[config.mk]
export PLATFORM = asap7
export DESIGN_NAME = pht_scheduler
export DESIGN_NICKNAME = d
export VERILOG_FILES = /design/src/rtl/pht_scheduler.sv
export SDC_FILE = /design/constraint.sdc
export NUM_CORES = 1
export LEC_CHECK = 0
export ABC_AREA = 1
export BUFFER_PORTS_ARGS = -buffer_cell BUFx2_ASAP7_75t_R
export CAP_MARGIN = 20
export CORE_ASPECT_RATIO = 1.4
export CORE_MARGIN = 1
export CORE_UTILIZATION = 30
export CORNER = TC
export CTS_BUF_LIST = BUFx4_ASAP7_75t_R
export CTS_CLUSTER_DIAMETER = 20
export CTS_CLUSTER_SIZE = 20
export DETAILED_ROUTE_END_ITERATION = 12
export PLACE_DENSITY = 0.56
export SYNTH_ARGS = -nofsm -noshare
export SYNTH_HDL_FRONTEND = slang
export SYNTH_SLANG_ARGS = --single-unit
[constraint.sdc]
# times in ps, capacitances in fF
create_clock -name clk -period 410 [get_ports clk]
set_clock_uncertainty 10 [all_clocks]
set_input_delay 82 -clock clk [delete_from_list [all_inputs] [get_ports clk]]
set_output_delay 82 -clock clk [all_outputs]
set_load 1 [all_outputs]
[src/rtl/pht_scheduler.sv]
// ============================================================================
// pht_scheduler
// ----------------------------------------------------------------------------
// Pattern history table of 2^IDX_W two-bit saturating counters. The table has
// a single access slot. Predictions and queued training updates share it.
//
// Each cycle the slot is granted in this order:
//   1. Drain the update queue when it is full, so it never deadlocks.
//   2. Serve a prediction request.
//   3. Drain the update queue when it is non-empty.
//   4. Idle.
//
// Resolved branches are buffered in a small FIFO. Each drain pops one entry
// and applies it to the table as a read-modify-write in the same cycle.
// A prediction reads the table in the acceptance cycle and returns its result
// one cycle later. Queued updates are not forwarded to predictions, so a
// prediction sees only updates that have already been drained.
//
// Parameters
//   IDX_W     table index width; the table holds 2^IDX_W counters
//   UQ_DEPTH  update-queue depth; must be a power of two, >= 2
//
// Ports
//   clk         clock; all state changes on its rising edge
//   rst_n       asynchronous active-low reset
//   pred_req    prediction request
//   pred_idx    counter index to predict from
//   pred_ready  a prediction can be accepted this cycle (queue not full)
//   pred_valid  pred_taken carries a result this cycle
//   pred_taken  predicted direction; holds its value while pred_valid = 0
//   upd_valid   a resolved branch is offered
//   upd_idx     counter index to train
//   upd_taken   resolved direction
//   upd_ready   the update queue is not full
//   q_count     number of queued updates
//   stat_pred   accepted predictions (saturating at 16'hFFFF)
//   stat_stall  cycles with pred_req && !pred_ready (saturating at 16'hFFFF)
//
// Configuration
//   PHT_STATS_EN  When defined, the two statistics counters are built.
//                 Otherwise stat_pred and stat_stall are tied to 0.
// ============================================================================
module pht_scheduler #(
   parameter int IDX_W    = 4,
   parameter int UQ_DEPTH = 4
) (
   input  logic                       clk,
   input  logic                       rst_n,
   // prediction port
   input  logic                       pred_req,
   input  logic [IDX_W-1:0]           pred_idx,
   output logic                       pred_ready,
   output logic                       pred_valid,
   output logic                       pred_taken,
   // training port
   input  logic                       upd_valid,
   input  logic [IDX_W-1:0]           upd_idx,
   input  logic                       upd_taken,
   output logic                       upd_ready,
   output logic [$clog2(UQ_DEPTH):0]  q_count,
   // statistics
   output logic [15:0]                stat_pred,
   output logic [15:0]                stat_stall
);

   localparam int TBL_SIZE = 1 << IDX_W;
   localparam int PTR_W    = $clog2(UQ_DEPTH);
   localparam int CNT_W    = PTR_W + 1;

   localparam logic [CNT_W-1:0] FULL_CNT = CNT_W'(UQ_DEPTH);

   // Owner of the table access slot in the current cycle.
   typedef enum logic [1:0] {
      SLOT_IDLE,
      SLOT_PRED,
      SLOT_DRAIN
   } slot_t;

   // -------------------------------------------------------------------------
   // Storage
   // -------------------------------------------------------------------------
   logic [TBL_SIZE-1:0][1:0] pht;

   logic [IDX_W-1:0]         uq_idx   [UQ_DEPTH];
   logic                     uq_taken [UQ_DEPTH];
   logic [PTR_W-1:0]         wr_ptr;
   logic [PTR_W-1:0]         rd_ptr;

   // -------------------------------------------------------------------------
   // Slot arbitration
   // -------------------------------------------------------------------------
   logic  q_full;
   logic  q_empty;
   slot_t slot;
   logic  pred_accept;
   logic  drain;
   logic  enq;

   assign q_full  = (q_count == FULL_CNT);
   assign q_empty = (q_count == '0);

   // A full queue must drain even when a prediction is waiting. Otherwise a
   // steady request stream could block training indefinitely.
   // NOTE: every variable written in always_comb gets a default first, so
   // no path leaves it unassigned and no latch is inferred.
   always_comb begin
      slot = SLOT_IDLE;
      if (q_full)
         slot = SLOT_DRAIN;
      else if (pred_req)
         slot = SLOT_PRED;
      else if (!q_empty)
         slot = SLOT_DRAIN;
   end

   assign pred_ready  = !q_full;
   assign upd_ready   = !q_full;
   assign pred_accept = (slot == SLOT_PRED);
   assign drain       = (slot == SLOT_DRAIN);
   assign enq         = upd_valid && upd_ready;

   // -------------------------------------------------------------------------
   // Saturating counter update for the queue head
   // -------------------------------------------------------------------------
   logic [IDX_W-1:0] head_idx;
   logic             head_taken;
   logic [1:0]       head_ctr;
   logic [1:0]       ctr_next;

   assign head_idx   = uq_idx[rd_ptr];
   assign head_taken = uq_taken[rd_ptr];
   assign head_ctr   = pht[head_idx];

   always_comb begin
      ctr_next = head_ctr;
      if (head_taken && head_ctr != 2'b11)
         ctr_next = head_ctr + 2'd1;
      else if (!head_taken && head_ctr != 2'b00)
         ctr_next = head_ctr - 2'd1;
   end

   // -------------------------------------------------------------------------
   // Counter table
   // -------------------------------------------------------------------------
   // NOTE: the table must read strongly-taken while rst_n is low, so it is
   // built from resettable flops. The queue payload below is deliberately
   // left unreset, because the pointers and q_count alone define which
   // entries are live.
   always_ff @(posedge clk or negedge rst_n) begin
      if (!rst_n)
         pht <= {TBL_SIZE{2'b11}};
      else if (drain)
         pht[head_idx] <= ctr_next;
   end

   // -------------------------------------------------------------------------
   // Update queue
   // -------------------------------------------------------------------------
   always_ff @(posedge clk) begin
      if (enq) begin
         uq_idx[wr_ptr]   <= upd_idx;
         uq_taken[wr_ptr] <= upd_taken;
      end
   end

   // Pointers wrap naturally because UQ_DEPTH is a power of two. A
   // simultaneous enqueue and drain leaves q_count unchanged.
   // NOTE: sequential state uses non-blocking assignments, so every flop
   // samples pre-edge values regardless of statement order.
   always_ff @(posedge clk or negedge rst_n) begin
      if (!rst_n) begin
         wr_ptr  <= '0;
         rd_ptr  <= '0;
         q_count <= '0;
      end else begin
         if (enq)
            wr_ptr <= wr_ptr + PTR_W'(1);
         if (drain)
            rd_ptr <= rd_ptr + PTR_W'(1);
         q_count <= q_count + CNT_W'(enq) - CNT_W'(drain);
      end
   end

   // -------------------------------------------------------------------------
   // Prediction response
   // -------------------------------------------------------------------------
   // The table is read in the acceptance cycle and the result is registered.
   // pred_taken keeps its value between predictions.
   always_ff @(posedge clk or negedge rst_n) begin
      if (!rst_n) begin
         pred_valid <= 1'b0;
         pred_taken <= 1'b0;
      end else begin
         pred_valid <= pred_accept;
         if (pred_accept)
            pred_taken <= pht[pred_idx][1];
      end
   end

   // -------------------------------------------------------------------------
   // Statistics
   // -------------------------------------------------------------------------
`ifdef PHT_STATS_EN
   logic stall;

   assign stall = pred_req && !pred_ready;

   always_ff @(posedge clk or negedge rst_n) begin
      if (!rst_n) begin
         stat_pred  <= '0;
         stat_stall <= '0;
      end else begin
         if (pred_accept && stat_pred != 16'hFFFF)
            stat_pred <= stat_pred + 16'd1;
         if (stall && stat_stall != 16'hFFFF)
            stat_stall <= stat_stall + 16'd1;
      end
   end
`else
   assign stat_pred  = 16'd0;
   assign stat_stall = 16'd0;
`endif

endmodule

==> results of run 1 <==
synthesized netlist by cell type:
library cell	n
NAND2x1	30
INVx8	1
OA21x2	14
NOR2x1	71
DFFHQNx1	20
XOR2x2	7
INVx1	70
TIELOx1	1
TIEHIx1	1
NOR2x2	3
BUFx3	3
BUFx6f	2
BUFx2	38
AND3x1	5
FAx1	1
NAND3x1	1
INVx2	2
DFFASRHQNx1	41
OAI21x1	22
BUFx4f	2
AND2x2	18
NAND2x2	5
OR3x1	3
AOI21x1	68
BUFx12f	2
AO21x1	44
registers in the layout, summed over array words and instances, names as in the netlist:
register    cells
pht            32
uq_idx         16
uq_taken        4
q_count         3
rd_ptr          2
wr_ptr          2
pred_taken      1
pred_valid      1
layer usage:
| metal | wire (um) | vias to the layer above | track usage [%] |
|---|---|---|---|
| M1 | - | 1524 | - |
| M2 | 416 | 1999 | 10.8 |
| M3 | 582 | 124 | 11.9 |
| M4 | 52 | 42 | 1.59 |
| M5 | 30 | 0 | 1.62 |
| M6 | 0 | 0 | 0 |
| M7 | 0 | - | 0 |
metrics by stage:
stage          util [%]  instances  hold WS [ps]  setup slack, ps
2_1_floorplan         -        546          44.8             8.09
3_3_place_gp       33.5        651          47.3             12.5
3_5_place_dp       33.5        651          48.3             7.30
4_1_cts            34.3        667          22.3             9.68
5_1_grt            34.4        668          20.9             14.2
6_report           34.4        668          23.9             28.7
worst min path at each step:
stage | startpoint | end | slack (ps) | cells past startpoint
finish | rst_n | rd_ptr[1]$_DFFE_PN0P_ | 24 | 1
detailed placement | pred_taken$_DFFE_PN0P_ | pred_taken$_DFFE_PN0P_ | 48 | 1
floorplan | pred_taken$_DFFE_PN0P_ | pred_taken$_DFFE_PN0P_ | 45 | 1
global route | rst_n | rd_ptr[1]$_DFFE_PN0P_ | 21 | 1
CTS | rst_n | rd_ptr[1]$_DFFE_PN0P_ | 22 | 1
global placement | pred_taken$_DFFE_PN0P_ | pred_taken$_DFFE_PN0P_ | 47 | 1
kinds of logic after synthesis:
logic type	after synthesis
other	2
and+or+nand+nor	136
AOI/OAI and AO/OA	148
adders and majority gates	1
buffers and inverters	120
xor gates and xnor gates	7
DFF	61
area by class of cell:
type                       instances  area share (%)
tie                               73            4.89
inverter                          73            5.09
timing repair buffer              33            4.44
sequential                        61            32.7
multi-input combinational        292            45.3
clock buffer                      11            1.72
tap                              120            5.36
clock inverter                     5           0.491
==> results.ini, run 1 <==
[outcome]
status=finished, final reports clean

[detailed_routing]
drc=0
wl_per_cell_um=1.62
totalWireLength_um=1080
viasPerCell=5.52
dr_total_vias=3689
drt_first_pass_iters=3
drt_iter0_markers=59
antenna_left=0

[cts]
h-tree-depth=3
cts.sinks=61
ctsHoldBuffers=0
cts_buffer_depth=2
cts_tree=built
clk_latency_ps=63
cts_root_buffer=BUFx4
numCtsBuffers=9
post_cts_resized=0
cts_setup_buffers=0
path_clk_slew_ps=20

[yosys]
ys_seq_elements=61
synth-compound-area-share_pct=27.0
synth_comb_area_leader=compound AO/OA/AOI/OAI gates
synth_top_cell_area_share_pct=26.6
yosysUniqueCellTypes=26
avgSynthCellArea_um2=0.123
synth_area_leader_cell=DFFASRHQNx1
yosys_warnings=1
synthTopCellsByArea=DFFASRHQNx1 27%, AOI21x1 14%, NOR2x1 11%, DFFHQNx1 10%, AO21x1 6.6%
synth-adder-area-share_pct=0.349
netlist_instances=475
syn_area_um2=58.4
yosys.area_share.simple_pct=21.3
synth_xor_xnor_area_share_pct=1.92
seq_area_frac_synth_pct=36.6

[finish]
seqCellArea_um2=21.4
multi_input_area_um2=29.5
area_growth_pct=11.8
antenna_cells=0
layout.nets=557
fill_cells=970
stdcell_area_um2=65.3
layout_commonest_cell=NOR2x1
final_cell_mix=71 x NOR2x1, 70 x INVx1, 68 x AOI21x1
drive_above_1_share_pct=18.1

[placement]
gp_congestion=0.571
port_buffers=19
place_area_um2=63.7
dp_hpwl_um=876

[critical_path]
arrival_ps=415
path_cells=BUFx3 -> AOI21x1 -> NAND2x2 -> NAND2x2 -> NAND2x1 -> INVx1 -> OAI21x1 -> AOI21x1 -> NOR2x1 -> NAND2x1 -> AOI21x1 -> BUFx6f -> AOI21x1
cp-startpoint=rd_ptr[0]$_DFFE_PN0P_
cp.depth=13
cpMostUsedCell=AOI21x1
cp_max_fo=16
cpMaxStageDelayCell=DFFASRHQNx1
r2r-start=rd_ptr[0]$_DFFE_PN0P_
cp_data_required_time_ps=443
max_stage_delay_ps=75
worstRegToRegCells=13
path_buf_inv=3
end_kind=flop
crit_path_end=pht[31]$_DFFE_PN1P_
path_class=reg -> reg
rrSetupSlack_ps=29
path_delay_family=simple AND/OR/NAND/NOR gates
worst_setup_path_start_kind=flop
rr_endpoint=pht[31]$_DFFE_PN1P_

[sta]
timing.final.crit_period_ps=381
hold_viol=0
setup_viol=0
slew_viol_final=0
rsz0062_at_grt=false
min_period_over_period_pct=93.0
tns_ps=0
timing.fmax_mhz=2620
tightest_slew_ps=104
slew-limit-headroom_pct=67.6

[floorplanning]
num_rows=60
die_y_um=18.5
start_util_pct=30.8
core_region_area_um2=190
pin_count=52
die_x_um=13.8
die_area_um2=255

[global_routing]
grt_pass1_wl_um=1760
first_global_vias=3667
grt-ovfl-total=0
grt_max_degree=26
grtUsageTotal_pct=5.35

[hold_path]
hp-class=in -> async

[run]
drv_cap=0

Power of run 1 is left out: the tool's default activity adds up to more than one toggle a clock period on the data nets, which glitch-free logic cannot reach.
==> run 2, diff against run 1 <==
CAP_MARGIN = 40   (was 20)
GPL_TIMING_DRIVEN = 0   (was not set)
==> run 2 against run 1 <==
Compared with the run above:
- fmax fell by 4.0%
- global-route usage grew 0.42 points
- count of clock-buffer cells in the layout grew 2
- via count increased by 6.4%
- critical endpoint is now pht[20]$_DFFE_PN1P_
==> results.ini, run 2 (synthesis gave the netlist of run 1 again) <==
[sta]
slew_viol_final=0  ; unchanged
timing.fmax_mhz=2520  ; -4.0%
hold_viol=0  ; unchanged
setup_viol=0  ; unchanged
tightest_slew_ps=238  ; +134 ps
tns_ps=0  ; unchanged
timing.final.crit_period_ps=397  ; +15.8 ps
slew-limit-headroom_pct=25.6  ; -42 points
min_period_over_period_pct=96.8  ; +3.8 points

[global_routing]
grt_pass1_wl_um=1860  ; +5.7%
grt_max_degree=42  ; +62%
grt-ovfl-total=0  ; unchanged
grtUsageTotal_pct=5.78  ; +0.42 points
first_global_vias=3718  ; +1.4%

[placement]
port_buffers=18  ; -1
gp_congestion=0.536  ; -6.1%
dp_hpwl_um=884  ; +0.88%
dp_cells=684  ; +5.1%
place_area_um2=66.3  ; +4.1%

[floorplanning]
die_y_um=18.5  ; unchanged
num_rows=60  ; unchanged
die_area_um2=255  ; unchanged
pin_count=52  ; unchanged
start_util_pct=30.8  ; unchanged
core_region_area_um2=190  ; unchanged
die_x_um=13.8  ; unchanged

[finish]
drive_above_1_share_pct=25.0  ; +6.9 points
final_cell_mix=68 x INVx1, 68 x NOR2x1, 68 x AOI21x1
largest-register=pht
layout.cells.non_filler=709  ; +6.1%
layout.nets=598  ; +7.4%
largest_reg_flops=32  ; unchanged
stdcell_area_um2=69.1  ; +5.9%
area_growth_pct=18.3
fin_util_pct=36.4  ; +2.0 points
antenna_cells=0  ; unchanged
top_regs=pht (32), uq_idx (16), uq_taken (4)

[critical_path]
path_class=reg -> reg
worst_setup_path_start_kind=flop
cp_max_fo=10  ; -6
arrival_ps=429  ; +14 ps
cpMostUsedCell=AOI21x1
path_cells=BUFx12f -> INVx8 -> BUFx6f -> AO21x1 -> NOR2x1 -> NOR2x2 -> INVx1 -> NAND2x1 -> AOI21x1 -> NOR2x1 -> NAND3x1 -> AOI21x1 -> BUFx4f -> AOI21x1
cpMaxStageDelayCell=DFFASRHQNx1
end_kind=flop
cp_data_required_time_ps=442  ; about the same
max_stage_delay_ps=67  ; -8 ps

[detailed_routing]
antenna_left=0  ; unchanged
viasPerCell=5.53  ; +0.22%
wl_per_cell_um=1.65  ; +1.8%
totalWireLength_um=1170  ; +8.0%
dr_total_vias=3924  ; +6.4%
drc=0  ; unchanged
drt_first_pass_iters=3  ; unchanged
drt_iter0_markers=35  ; -41%

[cts]
numCtsBuffers=9  ; unchanged
path_clk_slew_ps=21  ; +2 ps
h-tree-depth=3  ; unchanged
cts_tree=built
cts_root_buffer=BUFx4
clk_latency_ps=62  ; about the same
ctsHoldBuffers=0  ; unchanged
cts_buffer_depth=2  ; unchanged
cts.sinks=61  ; unchanged

[run]
drv_cap=0  ; unchanged

[outcome]
status=finished, final reports clean

[hold_path]
hp-class=in -> reg

[run 2: cell type report]
cell class                      instances  area [um^2]
Tie cell                               73         3.19
Inverter                               73         3.38
Fill cell                             943          121
Buffer                                 47         4.23
Tap cell                              120         3.50
Clock inverter                          3        0.175
Clock buffer                           13         1.33
Timing Repair Buffer                   27         2.10
Multi-Input combinational cell        292         29.8
Sequential cell                        61         21.4
[run 2: worst paths after layout]
kind | from | end | slack (ps) | depth (start not counted)
worst max-delay path | rd_ptr[1]$_DFFE_PN0P_ | pht[20]$_DFFE_PN1P_ | 13 | 14
worst min-delay path | pred_req | pred_valid$_DFF_PN0_ | 34 | 2
worst max register to register | rd_ptr[1]$_DFFE_PN0P_ | pht[20]$_DFFE_PN1P_ | 13 | 14
worst min register to register | pred_taken$_DFFE_PN0P_ | pred_taken$_DFFE_PN0P_ | 45 | 1
max in group asynchronous | rst_n | pht[26]$_DFFE_PN1P_ | 232 | 1
min in group asynchronous | rst_n | q_count[2]$_DFF_PN0_ | 57 | 1
[run 2: metrics by stage]
stage / hold WS, ps / setup WS (ps)
6_report: 34.1 / 12.9
5_1_grt: 28.7 / -0.00613
2_1_floorplan: 44.8 / 8.09
3_5_place_dp: 46.3 / -46.3
3_3_place_gp: 46.4 / -45.1
4_1_cts: 30.8 / 0.362
[run 2: per-layer routing]
layer,global-route usage (%),up-vias,routed length (um)
M1,-,1606,-
M2,12.1,2125,440
M3,12.7,156,633
M4,1.59,37,67
M5,1.59,0,28
M6,0,0,0
M7,0,-,0
[run 2: what timing repair did]
action,CTS,global route
pin swaps,3,6
gates resized for setup,1,13
setup buffers,3,6
setup endpoints to repair,32,33
[run 2: worst max-delay path, delay by kind of cell, from the launching register on]
family,cells,cell delay (ps)
DFF,1,67
buffers and inverters,5,108
and+or+nand+nor,5,105
AOI/OAI and AO/OA,4,80
Power of run 2 is left out for the same reason.
==> run 3, diff against run 2 <==
ABC_AREA = 0   (was 1)
RECOVER_POWER = 25   (was not set)
SLEW_MARGIN = 0   (was not set)
==> run 3 against run 2 <==
Compared with the run above:
- first-iteration DRC count is 110% higher
- non-clock buffer count is 15 higher
- highest routed layer unchanged
- count of clock-buffer cells in the layout is 2 lower
- worst setup slack worse by 20 ps
- largest cell class unchanged
- die area is 2.4% higher
- the flow now finishes with violations (negative setup slack)
- register-to-register slack worse by 20 ps
- via count is 2.8% higher
- sequential share of layout area is 0.78 points lower
- critical path depth is 2 lower
- global-route usage is 0.44 points higher
- fmax is 4.8% lower
==> results.ini, run 3 <==
[critical_path]
worst_setup_path_start_kind=flop
arrival_ps=453  ; +23 ps
max_stage_delay_ps=68  ; about the same
path_cells=BUFx12 -> NAND2x2 -> OA211x2 -> BUFx6f -> NOR2x2 -> BUFx12f -> AO211x2 -> AO33x2 -> AO221x1 -> OA21x2 -> BUFx12f -> AOI21x1
path_buf_inv=4  ; -1
cpMostUsedCell=BUFx12f
path_delay_family=compound AO/OA/AOI/OAI gates
cp_max_fo=7  ; -3
cp_data_required_time_ps=446  ; +3 ps
path_class=reg -> reg
cpMaxStageDelayCell=DFFASRHQNx1
end_kind=flop

[detailed_routing]
drt_iter0_markers=73  ; +110%
viasPerCell=5.95  ; +7.5%
dr_total_vias=4034  ; +2.8%
drc=0  ; unchanged
drt_first_pass_iters=2  ; -1
totalWireLength_um=1280  ; +9.3%
wl_per_cell_um=1.88  ; +14%
antenna_left=0  ; unchanged

[cts]
cts_buffer_depth=2  ; unchanged
cts_root_buffer=BUFx4
ctsHoldBuffers=0  ; unchanged
cts.sinks=61  ; unchanged
cts_tree=built
path_clk_slew_ps=24  ; +3 ps
numCtsBuffers=9  ; unchanged
clk_latency_ps=64  ; +2 ps
h-tree-depth=3  ; unchanged

[placement]
dp_hpwl_um=987  ; +12%
port_buffers=19  ; +1
dp_cells=650  ; -5.0%
gp_congestion=0.555  ; +3.5%

[yosys]
ys.flop_type=DFFASRHQNx1
seq_area_frac_synth_pct=35.6  ; -0.97 points
synth-async-reset-ratio_pct=67.2  ; unchanged
synth_area_leader_cell=DFFASRHQNx1
avgSynthCellArea_um2=0.137  ; +11%
yosysMostFrequentCell=AND2x2
syn_area_um2=60.0  ; +2.7%
synth_top_cell_area_share_pct=25.9  ; -0.70 points
synth_common_cells=54 x AND2x2, 42 x BUFx2, 41 x AOI21x1, 41 x DFFASRHQNx1, 31 x INVx1
yosysUniqueCellTypes=38  ; +46%
synthTopCellsByArea=DFFASRHQNx1 26%, DFFHQNx1 9.7%, AOI21x1 8.0%, AND2x2 7.9%, BUFx2 5.1%
netlist_instances=438  ; -7.8%
yosys_warnings=1  ; unchanged
ys_seq_elements=61  ; unchanged

[global_routing]
grt-ovfl-total=0  ; unchanged
grt_pass1_wl_um=1990  ; +6.9%
grt_max_degree=42  ; unchanged
grtUsageTotal_pct=6.22  ; +0.44 points
first_global_vias=3888  ; +4.6%

[outcome]
status=finished, violations left
violations=negative setup slack

[sta]
rsz0062_at_grt=true
min_period_over_period_pct=102  ; +4.9 points
slew-limit-headroom_pct=26.4  ; +0.76 points
setup_viol=16  ; +16
timing.final.crit_period_ps=417  ; +20.1 ps
hold_viol=0  ; unchanged
tightest_slew_ps=236  ; -2.43 ps
slew_viol_final=0  ; unchanged
timing.fmax_mhz=2400  ; -4.8%
fin_ws_ps=-7.14  ; -20.1 ps

[floorplanning]
die_area_um2=261  ; +2.4%
pin_count=52  ; unchanged
num_rows=61  ; +1.7%
die_y_um=18.7  ; +1.2%
core_region_area_um2=196  ; +3.1%
start_util_pct=30.7  ; -0.10 points
die_x_um=14.0  ; +1.2%

[run]
drv_cap=0  ; unchanged

[finish]
area_growth_pct=18.2
layout.nets=565  ; -5.5%
final_cell_mix=61 x BUFx2, 53 x AND2x2, 41 x AOI21x1, 41 x DFFASRHQNx1, 41 x TIEHIx1
fin_util_pct=36.2  ; -0.17 points
layout.cells.non_filler=678  ; -4.4%
largest-register=pht
layout_commonest_cell=BUFx2
top_regs=pht (32), uq_idx (16), uq_taken (4)
largest_reg_flops=32  ; unchanged
drive_above_1_share_pct=41.5  ; +17 points
antenna_cells=0  ; unchanged

[hold_path]
hp-class=in -> reg

run 3: changes by cell type in the layout (fill, tap and decap cells not counted), moves of 14 or more:
cell,before,now
AO21x1,44,25
NOR2x1,68,21
AND2x2,18,53
OA211x2,0,24
OAI21x1,22,8
INVx1,68,31
AOI21x1,68,41
run 3: kinds of logic after synthesis:
kind of cell | count (synthesis) | synth area share (%)
simple gates | 137 | 20.8
flops | 61 | 35.6
other cells | 2 | 0.146
xor+xnor | 5 | 1.34
compound gates | 140 | 28.7
buf+inv | 92 | 13.0
fa+ha+maj | 1 | 0.340
run 3: metrics by stage:
step                      setup TNS (ps)  area [um^2]  setup WS [ps]  hold slack [ps]
after floorplan                        0         63.1           7.71             45.3
after global placement              -259         68.0          -26.0             61.3
after detailed placement            -344         68.0          -28.8             61.1
after CTS                           -106         70.8          -8.32             31.0
after global routing                -283         70.9          -17.8             29.6
final                              -82.1         70.9          -7.14             31.9
run 3: layout make-up:
class / instances / area [um^2]
Fill cell: 966 / 125
Timing Repair Buffer: 33 / 2.95
Clock buffer: 11 / 1.12
Inverter: 34 / 1.62
Tap cell: 122 / 3.56
Multi-Input combinational cell: 283 / 30.9
Tie cell: 73 / 3.19
Buffer: 56 / 5.80
Sequential cell: 61 / 21.4
Clock inverter: 5 / 0.350
run 3: routing by layer:
metal / GRT usage (%) / wire, um / vias up
M1: - / - / 1597
M2: 11.6 / 450 / 2237
M3: 14.4 / 712 / 160
M4: 1.52 / 68 / 40
M5: 2.41 / 46 / 0
M6: 0 / 0 / 0
M7: 0 / 0 / -
run 3: final timing paths:
check	endpoint	slack, ps	depth (start not counted)	startpoint
max in group asynchronous	pht[22]$_DFFE_PN1P_	235	1	rst_n
setup / recovery	pht[21]$_DFFE_PN1P_	-7	12	rd_ptr[1]$_DFFE_PN0P_
min in group asynchronous	pred_taken$_DFFE_PN0P_	49	1	rst_n
setup reg to reg	pht[21]$_DFFE_PN1P_	-7	12	rd_ptr[1]$_DFFE_PN0P_
hold reg to reg	pht[4]$_DFFE_PN1P_	61	2	pht[4]$_DFFE_PN1P_
hold / removal	pred_valid$_DFF_PN0_	32	2	pred_req
run 3: timing repair:
item                       in CTS  in global routing
setup buffers                  10                  2
setup endpoints to repair      24                 30
pin swaps                      15                 20
gates resized for setup         9                  1
cloned                          2                  0
Power of run 3 is left out for the same reason.
